### src/rtl/sta_path_buf.sv
// Path capture buffer: stores an STA result burst, then replays the node list
// to a valid/ready consumer while flagging malformed paths in err.
module sta_path_buf #(
    parameter int         MAX_NODES = 16,
    parameter logic [3:0] SRC_NODE  = 4'd0,
    parameter logic [3:0] DST_NODE  = 4'd1
) (
    input  logic       clk,
    input  logic       rst,
    input  logic       in_valid,
    input  logic [7:0] in_delay,
    input  logic [3:0] in_node,
    input  logic       out_ready,
    output logic       out_valid,
    output logic [3:0] out_node,
    output logic       out_last,
    output logic [4:0] path_len,
    output logic [7:0] path_delay,
    output logic [3:0] err,
    output logic       busy
);

    typedef enum logic [1:0] {
        IDLE,
        CAPTURE,
        REPLAY
    } state_t;

    localparam logic [4:0] MAX_LEN = 5'(MAX_NODES);

    state_t      state;
    state_t      state_nxt;
    logic [3:0]  mem [16];
    logic [3:0]  rd_ptr;
    logic [15:0] visited;
    logic [4:0]  len_q;
    logic [7:0]  delay_q;
    logic [3:0]  err_q;

    logic start;
    logic store;
    logic drop;
    logic overrun;
    logic replay;
    logic last;
    logic accept;

    // The first CAPTURE cycle without in_valid already presents node 0,
    // so replay starts the cycle right after the burst.
    always_comb begin
        start     = (state == IDLE) && in_valid;
        store     = (state == CAPTURE) && in_valid && (len_q != MAX_LEN);
        drop      = (state == CAPTURE) && in_valid && (len_q == MAX_LEN);
        overrun   = (state == REPLAY) && in_valid;
        replay    = (state == REPLAY) || ((state == CAPTURE) && !in_valid);
        last      = replay && (5'(rd_ptr) == len_q - 5'd1);
        accept    = replay && out_ready;
        state_nxt = state;
        unique case (state)
            IDLE: begin
                if (in_valid) state_nxt = CAPTURE;
            end
            CAPTURE: begin
                if (!in_valid) state_nxt = (accept && last) ? IDLE : REPLAY;
            end
            REPLAY: begin
                if (accept && last) state_nxt = IDLE;
            end
            default: state_nxt = IDLE;
        endcase
    end

    always_ff @(posedge clk or posedge rst) begin
        if (rst) state <= IDLE;
        else     state <= state_nxt;
    end

    always_ff @(posedge clk) begin
        if (start)      mem[0] <= in_node;
        else if (store) mem[len_q[3:0]] <= in_node;
    end

    // err[1] tracks the most recently stored node, so it is final once
    // the burst ends.
    always_ff @(posedge clk or posedge rst) begin
        if (rst) begin
            rd_ptr  <= '0;
            visited <= '0;
            len_q   <= '0;
            delay_q <= '0;
            err_q   <= '0;
        end else begin
            if (start) begin
                len_q   <= 5'd1;
                delay_q <= in_delay;
                visited <= 16'b1 << in_node;
                rd_ptr  <= '0;
                err_q   <= {2'b00, in_node != DST_NODE, in_node != SRC_NODE};
            end
            if (store) begin
                len_q    <= len_q + 5'd1;
                visited  <= visited | (16'b1 << in_node);
                err_q[1] <= (in_node != DST_NODE);
                if (visited[in_node]) err_q[2] <= 1'b1;
            end
            if (drop || overrun) err_q[3] <= 1'b1;
            if (accept) rd_ptr <= last ? 4'd0 : rd_ptr + 4'd1;
        end
    end

    assign out_valid  = replay;
    assign out_node   = replay ? mem[rd_ptr] : 4'd0;
    assign out_last   = last;
    assign path_len   = len_q;
    assign path_delay = delay_q;
    assign err        = err_q;
    assign busy       = (state != IDLE);

endmodule

### config.mk
export PLATFORM = ihp-sg13g2
export DESIGN_NAME = sta_path_buf
export DESIGN_NICKNAME = d
export VERILOG_FILES = /design/src/rtl/sta_path_buf.sv
export SDC_FILE = /design/constraint.sdc
export NUM_CORES = 1
export LEC_CHECK = 0
export BUFFER_PORTS_ARGS = -buffer_cell sg13g2_buf_2
export CAP_MARGIN = 0
export CORE_ASPECT_RATIO = 0.9
export CORE_MARGIN = 20
export CORE_UTILIZATION = 50
export CTS_CLUSTER_DIAMETER = 80
export DETAILED_ROUTE_END_ITERATION = 10
export GPL_TIMING_DRIVEN = 0
export PLACE_DENSITY = 0.7
export SYNTH_ARGS = -nofsm -noshare
export SYNTH_HDL_FRONTEND = slang
export SYNTH_SLANG_ARGS = --single-unit
### constraint.sdc
create_clock -name clk -period 2.4 [get_ports clk]
set_input_delay 0.48 -clock clk [delete_from_list [all_inputs] [get_ports clk]]
set_output_delay 0.48 -clock clk [all_outputs]
set_load 0.01 [all_outputs]
==> results of run 1 <==
## power by group through the flow
stage / Sequential [W] / Combinational [W] / Clock [W]
finish: 0.00314 / 0.00138 / 0.00152
global route: 0.00317 / 0.00148 / 0.00160
CTS: 0.00314 / 0.00138 / 0.00154
detailed placement: 0.00316 / 0.00136 / 0
global placement: 0.00315 / 0.00130 / 0
floorplan: 0.00313 / 0.000976 / 0
## synthesized netlist by cell type, drive strengths merged
cell type | count | area [um2]
nor3 | 8 | 94.3
nand2b | 9 | 81.6
a22oi | 4 | 43.4
mux2 | 80 | 1450
o21ai | 25 | 227
and3 | 1 | 12.7
nand2 | 26 | 189
a21oi | 9 | 87.1
and2 | 8 | 72.6
mux4 | 23 | 876
tiehi | 1 | 7.26
xor2 | 3 | 43.5
dfrbpq | 103 | 5050
a21o | 7 | 88.9
nand3b | 3 | 38.1
nor2 | 21 | 200
inv | 13 | 76.2
or2 | 3 | 27.2
or4 | 1 | 14.5
nor4 | 4 | 54.4
buf | 40 | 396
xnor2 | 1 | 14.5
nand4 | 3 | 32.7
nor2b | 5 | 45.4
nand3 | 11 | 99.8
## cells by family (layout without fill, tap and decap cells)
kind of cell | after synthesis | count (layout)
simple gates | 103 | 103
mux | 103 | 103
compound gates | 45 | 45
flops | 103 | 103
xor+xnor | 4 | 4
other cells | 1 | 64
buf+inv | 53 | 143
## tightest hold or removal path, cell delays in order, from the launching register on
cell,delay (ps)
dfrbpq_1,180
nand2_1,30
o21ai_1,40
## cell type report
class	count	area share, %
flip-flops and latches	103	45.4
multi-input cells	255	34.2
clock buffers	17	6.75
repair buffers	64	4.79
tie cells	64	4.18
plain buffers	40	3.56
inverters	13	0.686
clock inverters	9	0.441
## timing repair
item	in CTS	in global routing
setup buffers	0	0
endpoints found under the setup margin	0	1
gates resized for setup	0	1
hold buffers	0	0
## final timing paths
path | to | depth (start not counted) | slack (ps) | from
max reg2reg | visited[7] | 11 | 840 | state[1]
max in group asynchronous | err[0] | 4 | 1450 | rst
min reg2reg | visited[10] | 2 | 290 | visited[10]
min | visited[10] | 2 | 290 | visited[10]
min in group asynchronous | state[0] | 3 | 550 | rst
max | out_node[2] | 7 | 180 | rd_ptr[0]
## routing by layer
layer | GRT usage [%] | vias up
Metal3 | 12.3 | 79
Metal4 | 0.131 | 0
Metal5 | 0 | -
Metal1 | - | 1794
Metal2 | 18.3 | 1573
## through the flow
step | cell area (um2) | hold WS (ps)
after detailed placement | 10300 | 276
after global placement | 10100 | 272
final | 11100 | 289
after CTS | 11100 | 284
after floorplan | 9780 | 262
after global routing | 11100 | 305
## sequential cells by signal (all words and copies together) (netlist names)
| name | count |
|---|---|
| visited | 16 |
| rd_ptr | 4 |
| state | 2 |
| path_delay | 8 |
| path_len | 5 |
| err | 4 |
| mem | 64 |
## cells in the final DEF (no fill, tap or decap), types with 3 or more instances in the layout
cell / count
mux2_1: 80
nor2_1: 8
o21ai_1: 25
tiehi: 64
mux4_1: 23
nand3_1: 11
buf_16: 17
nand2_1: 26
nand4_1: 3
dfrbpq_1: 103
a21o_1: 7
nor2b_1: 5
buf_2: 57
nor4_1: 3
xor2_1: 3
a22oi_1: 4
buf_1: 43
nor3_1: 5
nor3_2: 3
nand3b_1: 3
a21oi_1: 8
nor2_2: 13
or2_1: 3
and2_1: 8
inv_1: 21
nand2b_1: 9
==> results.toml, run 1 <==
[synthesis]
muxShareOfSynthArea_pct = 25.0
synthCells = 412
netlist_area_mm2 = 0.00932
synth_comb_area_leader = "multiplexers"
ys_seq_area_share_pct = 54.1
yosys_warnings = 1
ys_types = 34
synth_xor_area_share_pct = 0.623
synthSimpleGateAreaFrac_pct = 10.3
synth_compound_area_share_pct = 4.79
avgSynthCellArea_um2 = 22.6
synth-seq-cells = 103

[worst_setup_path]
critPathArrivalTime_ps = 1740
critPathLaunchType = "flip-flop"
cp.required_ps = 1920
crit_family = "buffers and inverters"
cp_cell_sequence = "buf_2 > buf_2 > buf_1 > mux4_1 > mux4_1 > and2_1 > buf_2"
worstSetupEndpointType = "primary output"
cp_max_fo = 8
cpPeakStageDelay_ps = 330
path_common_cell = "buf_2"
criticalPathCategory = "flip-flop to primary output"
crit_buf_inv = 4
crit_slowest_cell = "mux4_1"

[grt]
grt_pass1_wl_mm = 25.9
antenna_found_initial = 0
grt_max_degree = 17
grt_overflow = 0
grt_pass1_vias = 3671
grt.total_usage_pct = 7.51

[clocking]
htree_levels = 4
cts_buffers = 17
cts_tree = "done"
cts_root_buf = "buf_8"
clk_pin_slew_ps = 30
cts.sinks = 103
cts_max_path_buffers = 2
clk_latency_ps = 310

[layout]
seq_area_mm2 = 0.00505
fill_cells = 862
final_nets = 574
drive_above_1_share_pct = 17.2
antennaDiodeCount = 0
syn2layout_area_growth_pct = 19.2
multi_input_area_mm2 = 0.00379
layoutNonFillerInstCount = 565
fin_util_pct = 62.0

[die]
nWellTaps = 0
die_area_mm2 = 0.0312
die_h_um = 170
start_util_pct = 52.1
core_area_mm2 = 0.0179
rows = 33
fp.dieW_um = 184
ioPinCount = 40

[placed_design]
place_inst = 539
hpwl_mm = 12.9
place_ws_ps = 448
numPortBuffers = 36
gp_congestion = 0.478

[routing]
wl_metal2_mm = 8.73
ant_nets = 0
metal3_length_mm = 7.72
routed-via-count = 3446
drt_wl_total_mm = 16.9
wl_per_cell_um = 29.9
via_per_inst = 6.10
drt-initial-drc-count = 146
wl_metal4_um = 428
drt_first_pass_iters = 4
maxUsedRoutingLayer = "Metal4"
drcViolationCount = 0

[sta]
setup_viol = 0
layout_min_cycle_time_ps = 2220
finalCritPeriodShare_pct = 92.7
clock_skew_ps = 18.5
slew_violations = 0
hold_viol_final = 0
clock.fmax_ghz = 0.450
fin_ws_ps = 176
drv_fanout = 1
max_slew_margin_pct = 86.4
finalSetupTns_ps = 0
tightest_slew_ps = 340
rsz0062_at_grt = "false"

[pwr]
seq_power_share_pct = 52.0
p_leak_nw = 502
peakVddDrop_v = 0.00712
power.switching_w = 0.00130
comb_power_share_pct = 22.8
power_density_mw_per_mm2 = 543
switching_share_pct = 21.6
totalPowerFinal_w = 0.00603
clockPowerShare_pct = 25.1
internal-power_w = 0.00473

[worst_hold_path]
hold_class = "flip-flop to flip-flop"

[run]
maxCapViolCount = 0

[status]
violations = "max-fanout violations"
status = "finished with violations"
(Power assumes the default switching activity.)
==> run 2, diff against run 1 <==
- clock period: 2.4 -> 2.8 ns (I/O delays scaled with it)
==> results.toml, run 2 (synthesis gave the netlist of run 1 again) <==
[grt]
antenna_found_initial = 0
grt_max_degree = 17
grt_overflow = 0
grt.total_usage_pct = 7.51
grt_pass1_wl_mm = 25.9
grt_pass1_vias = 3671

[placed_design]
dpl_cell_area_mm2 = 0.0103
place_inst = 539
hpwl_mm = 12.9
gp_congestion = 0.478
numPortBuffers = 36

[pwr]
power_density_mw_per_mm2 = 466
p_leak_nw = 502
peakVddDrop_v = 0.00600

[layout]
regMostFlops = "mem"
mostFrequentLayoutCell = "dfrbpq_1"
drive_above_1_share_pct = 17.0
largest_reg_flops = 64
fin_util_pct = 62.0
fin_area_mm2 = 0.0111
antennaDiodeCount = 0
final_cell_mix = "103 x dfrbpq_1, 80 x mux2_1, 64 x tiehi"
syn2layout_area_growth_pct = 19.2
layoutNonFillerInstCount = 565
final_nets = 574

[sta]
drv_fanout = 1
tightest_slew_ps = 362
finalSetupTns_ps = 0
clock_skew_ps = 13.8
rsz0062_at_grt = "false"
finalCritPeriodShare_pct = 84.8
hold_slack_ps = 285
clock.fmax_ghz = 0.421
layout_min_cycle_time_ps = 2370
max_slew_margin_pct = 85.6
hold_viol_final = 0
slew_violations = 0
setup_viol = 0

[clocking]
cts_max_path_buffers = 2
cts.sinks = 103
cts_tree = "done"
cts_buffers = 17
clk_pin_slew_ps = 30
htree_levels = 4
cts_hold_buffers = 0
cts_setup_buffers = 0
clk_latency_ps = 300
cts_root_buf = "buf_8"
cts_resized = 0

[die]
ioPinCount = 40
start_util_pct = 52.1
die_h_um = 170
die_area_mm2 = 0.0312
rows = 33
fp.dieW_um = 184
core_area_mm2 = 0.0179
nWellTaps = 0

[status]
status = "finished with violations"
violations = "max-fanout violations"

[worst_hold_path]
hold_depth = 2
hold_class = "flip-flop to flip-flop"

[worst_setup_path]
cp.required_ps = 2240
cp_max_fo = 8
criticalPathCategory = "flip-flop to primary output"
worstRegToRegCells = 11
critPathLaunchType = "flip-flop"
worstSetupEndpointType = "primary output"
critPathArrivalTime_ps = 1810

[run]
maxCapViolCount = 0

[routing]
via_per_inst = 6.13
drt_wl_total_mm = 16.8
routed-via-count = 3462
drt_first_pass_iters = 5
ant_nets = 0
wl_per_cell_um = 29.8
drcViolationCount = 0
drt-initial-drc-count = 160
run 2: cell types whose count changed in the layout (fill, tap and decap cells not counted):
cell   delta
buf_1     +1
buf_2     -1
run 2: stage by stage:
stage	worst slack [ps]	power (W)
floorplan	1190	0.00352
global placement	933	0.00381
detailed placement	768	0.00388
CTS	422	0.00519
global route	309	0.00536
finish	426	0.00517
run 2: worst paths after layout:
kind	slack [ps]	startpoint	endpoint
min reg2reg	280	visited[4]	visited[4]
min in group asynchronous	630	rst	state[0]
max	430	rd_ptr[1]	out_node[3]
max in group asynchronous	1770	rst	visited[14]
max reg2reg	1240	state[1]	visited[7]
min	280	visited[4]	visited[4]
run 2: critical path, stage by stage (launching register included):
cell and delay (ps):
dfrbpq_1 180, buf_2 140, buf_2 110, buf_1 300, inv_1 270, mux2_1 230
nand2_1 70, a21oi_1 100, buf_2 110
run 2: report_power, final:
| group | internal [W] | switching, W |
|---|---|---|
| Clock | 0.000865 | 0.000436 |
| Combinational | 0.000640 | 0.000540 |
| Sequential | 0.00255 | 0.000142 |
run 2: routing by layer:
layer	part of all wire [%]	wire length (um)	track usage [%]	vias to the layer above
Metal1	-	-	-	1794
Metal2	51	8590	18.3	1593
Metal3	46	7740	12.3	75
Metal4	3.0	506	0.131	0
Metal5	0	0	0	-
run 2: final cells by class:
class	instances	area (um2)
clock buffer	17	749
clock inverter	9	49.0
multi-input combinational	255	3790
timing repair buffer	64	530
sequential	103	5050
fill	863	6800
inverter	13	76.2
tie	64	464
buffer	40	396
==> run 3, diff against run 2 <==
- ABC_AREA: default -> 1
- clock period: 2.8 -> 2.2 ns (I/O delays scaled with it)
==> results.toml, run 3 <==
[worst_setup_path]
cp_num_cells = 10
critPathLaunch = "rd_ptr[2]"
cp_cell_sequence = "buf_4 > buf_2 > buf_1 > buf_2 > a21oi_1 > o21ai_1 > nand3_1 > nand3_1 > and3_1 > buf_2"
crit_family = "buffers and inverters"
cpPeakStageDelay_ps = 180
path_common_cell = "buf_2"
crit-reg2reg-launch = "state[0]"
critPathArrivalTime_ps = 1640
r2r-end = "visited[4]"
crit_buf_inv = 5
r2r_slack_ps = 700
worstSetupEndpointType = "primary output"
crit_slowest_cell = "buf_2"
cp.required_ps = 1760
criticalPathCategory = "flip-flop to primary output"
cp_max_fo = 8
critPathLaunchType = "flip-flop"
endpoint = "out_node[1]"
worstRegToRegCells = 11

[routing]
wl_per_cell_um = 24.4
wl_metal4_um = 633
drcViolationCount = 0
metal3_length_mm = 8.42
routed-via-count = 4406
maxUsedRoutingLayer = "Metal5"
ant_nets = 0
wl_metal2_mm = 9.32
via_per_inst = 5.85
drt_wl_total_mm = 18.4
drt-initial-drc-count = 188
drt_first_pass_iters = 4

[layout]
final_cell_mix = "122 x nand2_1, 108 x o21ai_1, 103 x dfrbpq_1"
fill_cells = 930
syn2layout_area_growth_pct = 19.3
drive_above_1_share_pct = 15.1
seq_area_mm2 = 0.00505
largest_reg_flops = 64
antennaDiodeCount = 0
final_nets = 762
regMostFlops = "mem"
layoutNonFillerInstCount = 753
mostFrequentLayoutCell = "nand2_1"
multi_input_area_mm2 = 0.00361

[die]
fp.dieW_um = 185
nWellTaps = 0
start_util_pct = 52.4
die_h_um = 170
ioPinCount = 40
core_area_mm2 = 0.0180
rows = 33
die_area_mm2 = 0.0315

[synthesis]
synth_top_area_share_pct = 53.4
synthMostInstantiatedCell = "nand2_1"
ys_types = 29
muxShareOfSynthArea_pct = 2.11
synthCells = 596
synth_area_leader_cell = "dfrbpq_1"
synthSimpleGateAreaFrac_pct = 20.8
synth_compound_area_share_pct = 14.5
synth_common_cells = "122 x nand2_1, 108 x o21ai_1, 103 x dfrbpq_1"
avgSynthCellArea_um2 = 15.8
ys_seq_area_share_pct = 53.4
ys_top_cells_by_area = "dfrbpq_1 53%, o21ai_1 10%, nand2_1 9.4%"
synth_comb_area_leader = "simple AND/OR/NAND/NOR gates"
yosys_warnings = 1
ys.flop_type = "dfrbpq_1"
synth-seq-cells = 103
synth_xor_area_share_pct = 0.768
netlist_area_mm2 = 0.00945

[run]
maxCapViolCount = 0

[clocking]
cts.sinks = 103
cts_hold_buffers = 0
clk_latency_ps = 300
cts_buffers = 17
cts_tree = "done"
htree_levels = 4
cts_root_buf = "buf_8"
cts_max_path_buffers = 2
clk_pin_slew_ps = 30

[sta]
tightest_slew_ps = 321
finalCritPeriodShare_pct = 94.4
setup_viol = 0
finalSetupTns_ps = 0
layout_min_cycle_time_ps = 2080
clock.fmax_ghz = 0.482
rsz0062_at_grt = "false"
max_slew_margin_pct = 87.2
hold_viol_final = 0
slew_violations = 0
clock_skew_ps = 8.24
drv_fanout = 1
hold_slack_ps = 289

[placed_design]
numPortBuffers = 37
gp_congestion = 0.465
hpwl_mm = 14.1
place_inst = 725

[pwr]
power_density_mw_per_mm2 = 557
totalPowerFinal_w = 0.00628
peakVddDrop_v = 0.0127
p_leak_nw = 487

[grt]
antenna_found_initial = 0
grt_max_degree = 17
grt.total_usage_pct = 8.05
grt_pass1_wl_mm = 28.8
grt_overflow = 0
grt_pass1_vias = 4489

[status]
status = "finished with violations"
violations = "max-fanout violations"

[worst_hold_path]
hold_class = "flip-flop to flip-flop"
hold_path_startpoint = "mem[2][3]"
==> run 3: changes by cell type after synthesis, sizes merged, moves of 7 or more <==
cell	change
a21o	-7
a21oi	+23
and2	-8
buf	-9
inv	+49
mux2	-69
mux4	-23
nand2	+118
nand3	+26
nand4	+9
o21ai	+83
==> run 3: tightest hold or removal path, cell delays in order, from the launching register on <==
cell and delay [ps]:
dfrbpq_1 180, nand2_1 40, o21ai_1 40
==> run 3: logic make-up (layout without fill, tap and decap cells) <==
family	Yosys count	in the layout
AO/OA/AOI/OAI	148	148
AND/OR/NAND/NOR	235	235
multiplexers	11	11
XOR/XNOR	5	5
buffers and inverters	93	187
flip-flops	103	103
other	1	64
==> run 3: cell type report <==
| class | count | area share (%) |
|---|---|---|
| clock buffers | 17 | 6.65 |
| inverters | 62 | 3.24 |
| repair buffers | 68 | 5.04 |
| tie cells | 64 | 4.12 |
| plain buffers | 31 | 3.77 |
| clock inverters | 9 | 0.435 |
| multi-input cells | 399 | 32.0 |
| flip-flops and latches | 103 | 44.8 |
==> run 3: stage by stage <==
step	utilization [%]	setup WS (ps)	cell area, um2
global route	62.5	1.03	11300
finish	62.5	124	11300
detailed placement	58.0	215	10400
CTS	62.5	38.2	11300
floorplan	-	845	9900
global placement	56.8	558	10200
==> run 3: worst min-delay path by stage <==
stage	endpoint	slack, ps	cells past startpoint
2_1_floorplan	mem[5][0]	270	2
3_3_place_gp	mem[4][2]	280	2
3_5_place_dp	mem[2][1]	280	2
4_1_cts	state[1]	270	2
5_1_grt	state[1]	270	2
6_report	mem[2][3]	290	2
==> run 3: power breakdown <==
part	internal, W	switching [W]	total [W]
sequential	0.00308	0.000138	0.00322
clock	0.00110	0.000556	0.00166
combinational	0.000599	0.000803	0.00140
total	0.00478	0.00150	0.00628
==> run 3: repair_timing <==
action	in CTS	in global routing
setup endpoints to repair	4	4
pin swaps	1	1
setup buffers	1	1
gates resized for setup	2	3
==> run 3: layer usage <==
metal	track usage [%]	up-vias
Metal5	0	-
Metal4	0	2
Metal3	13.4	114
Metal2	19.5	1996
Metal1	-	2294
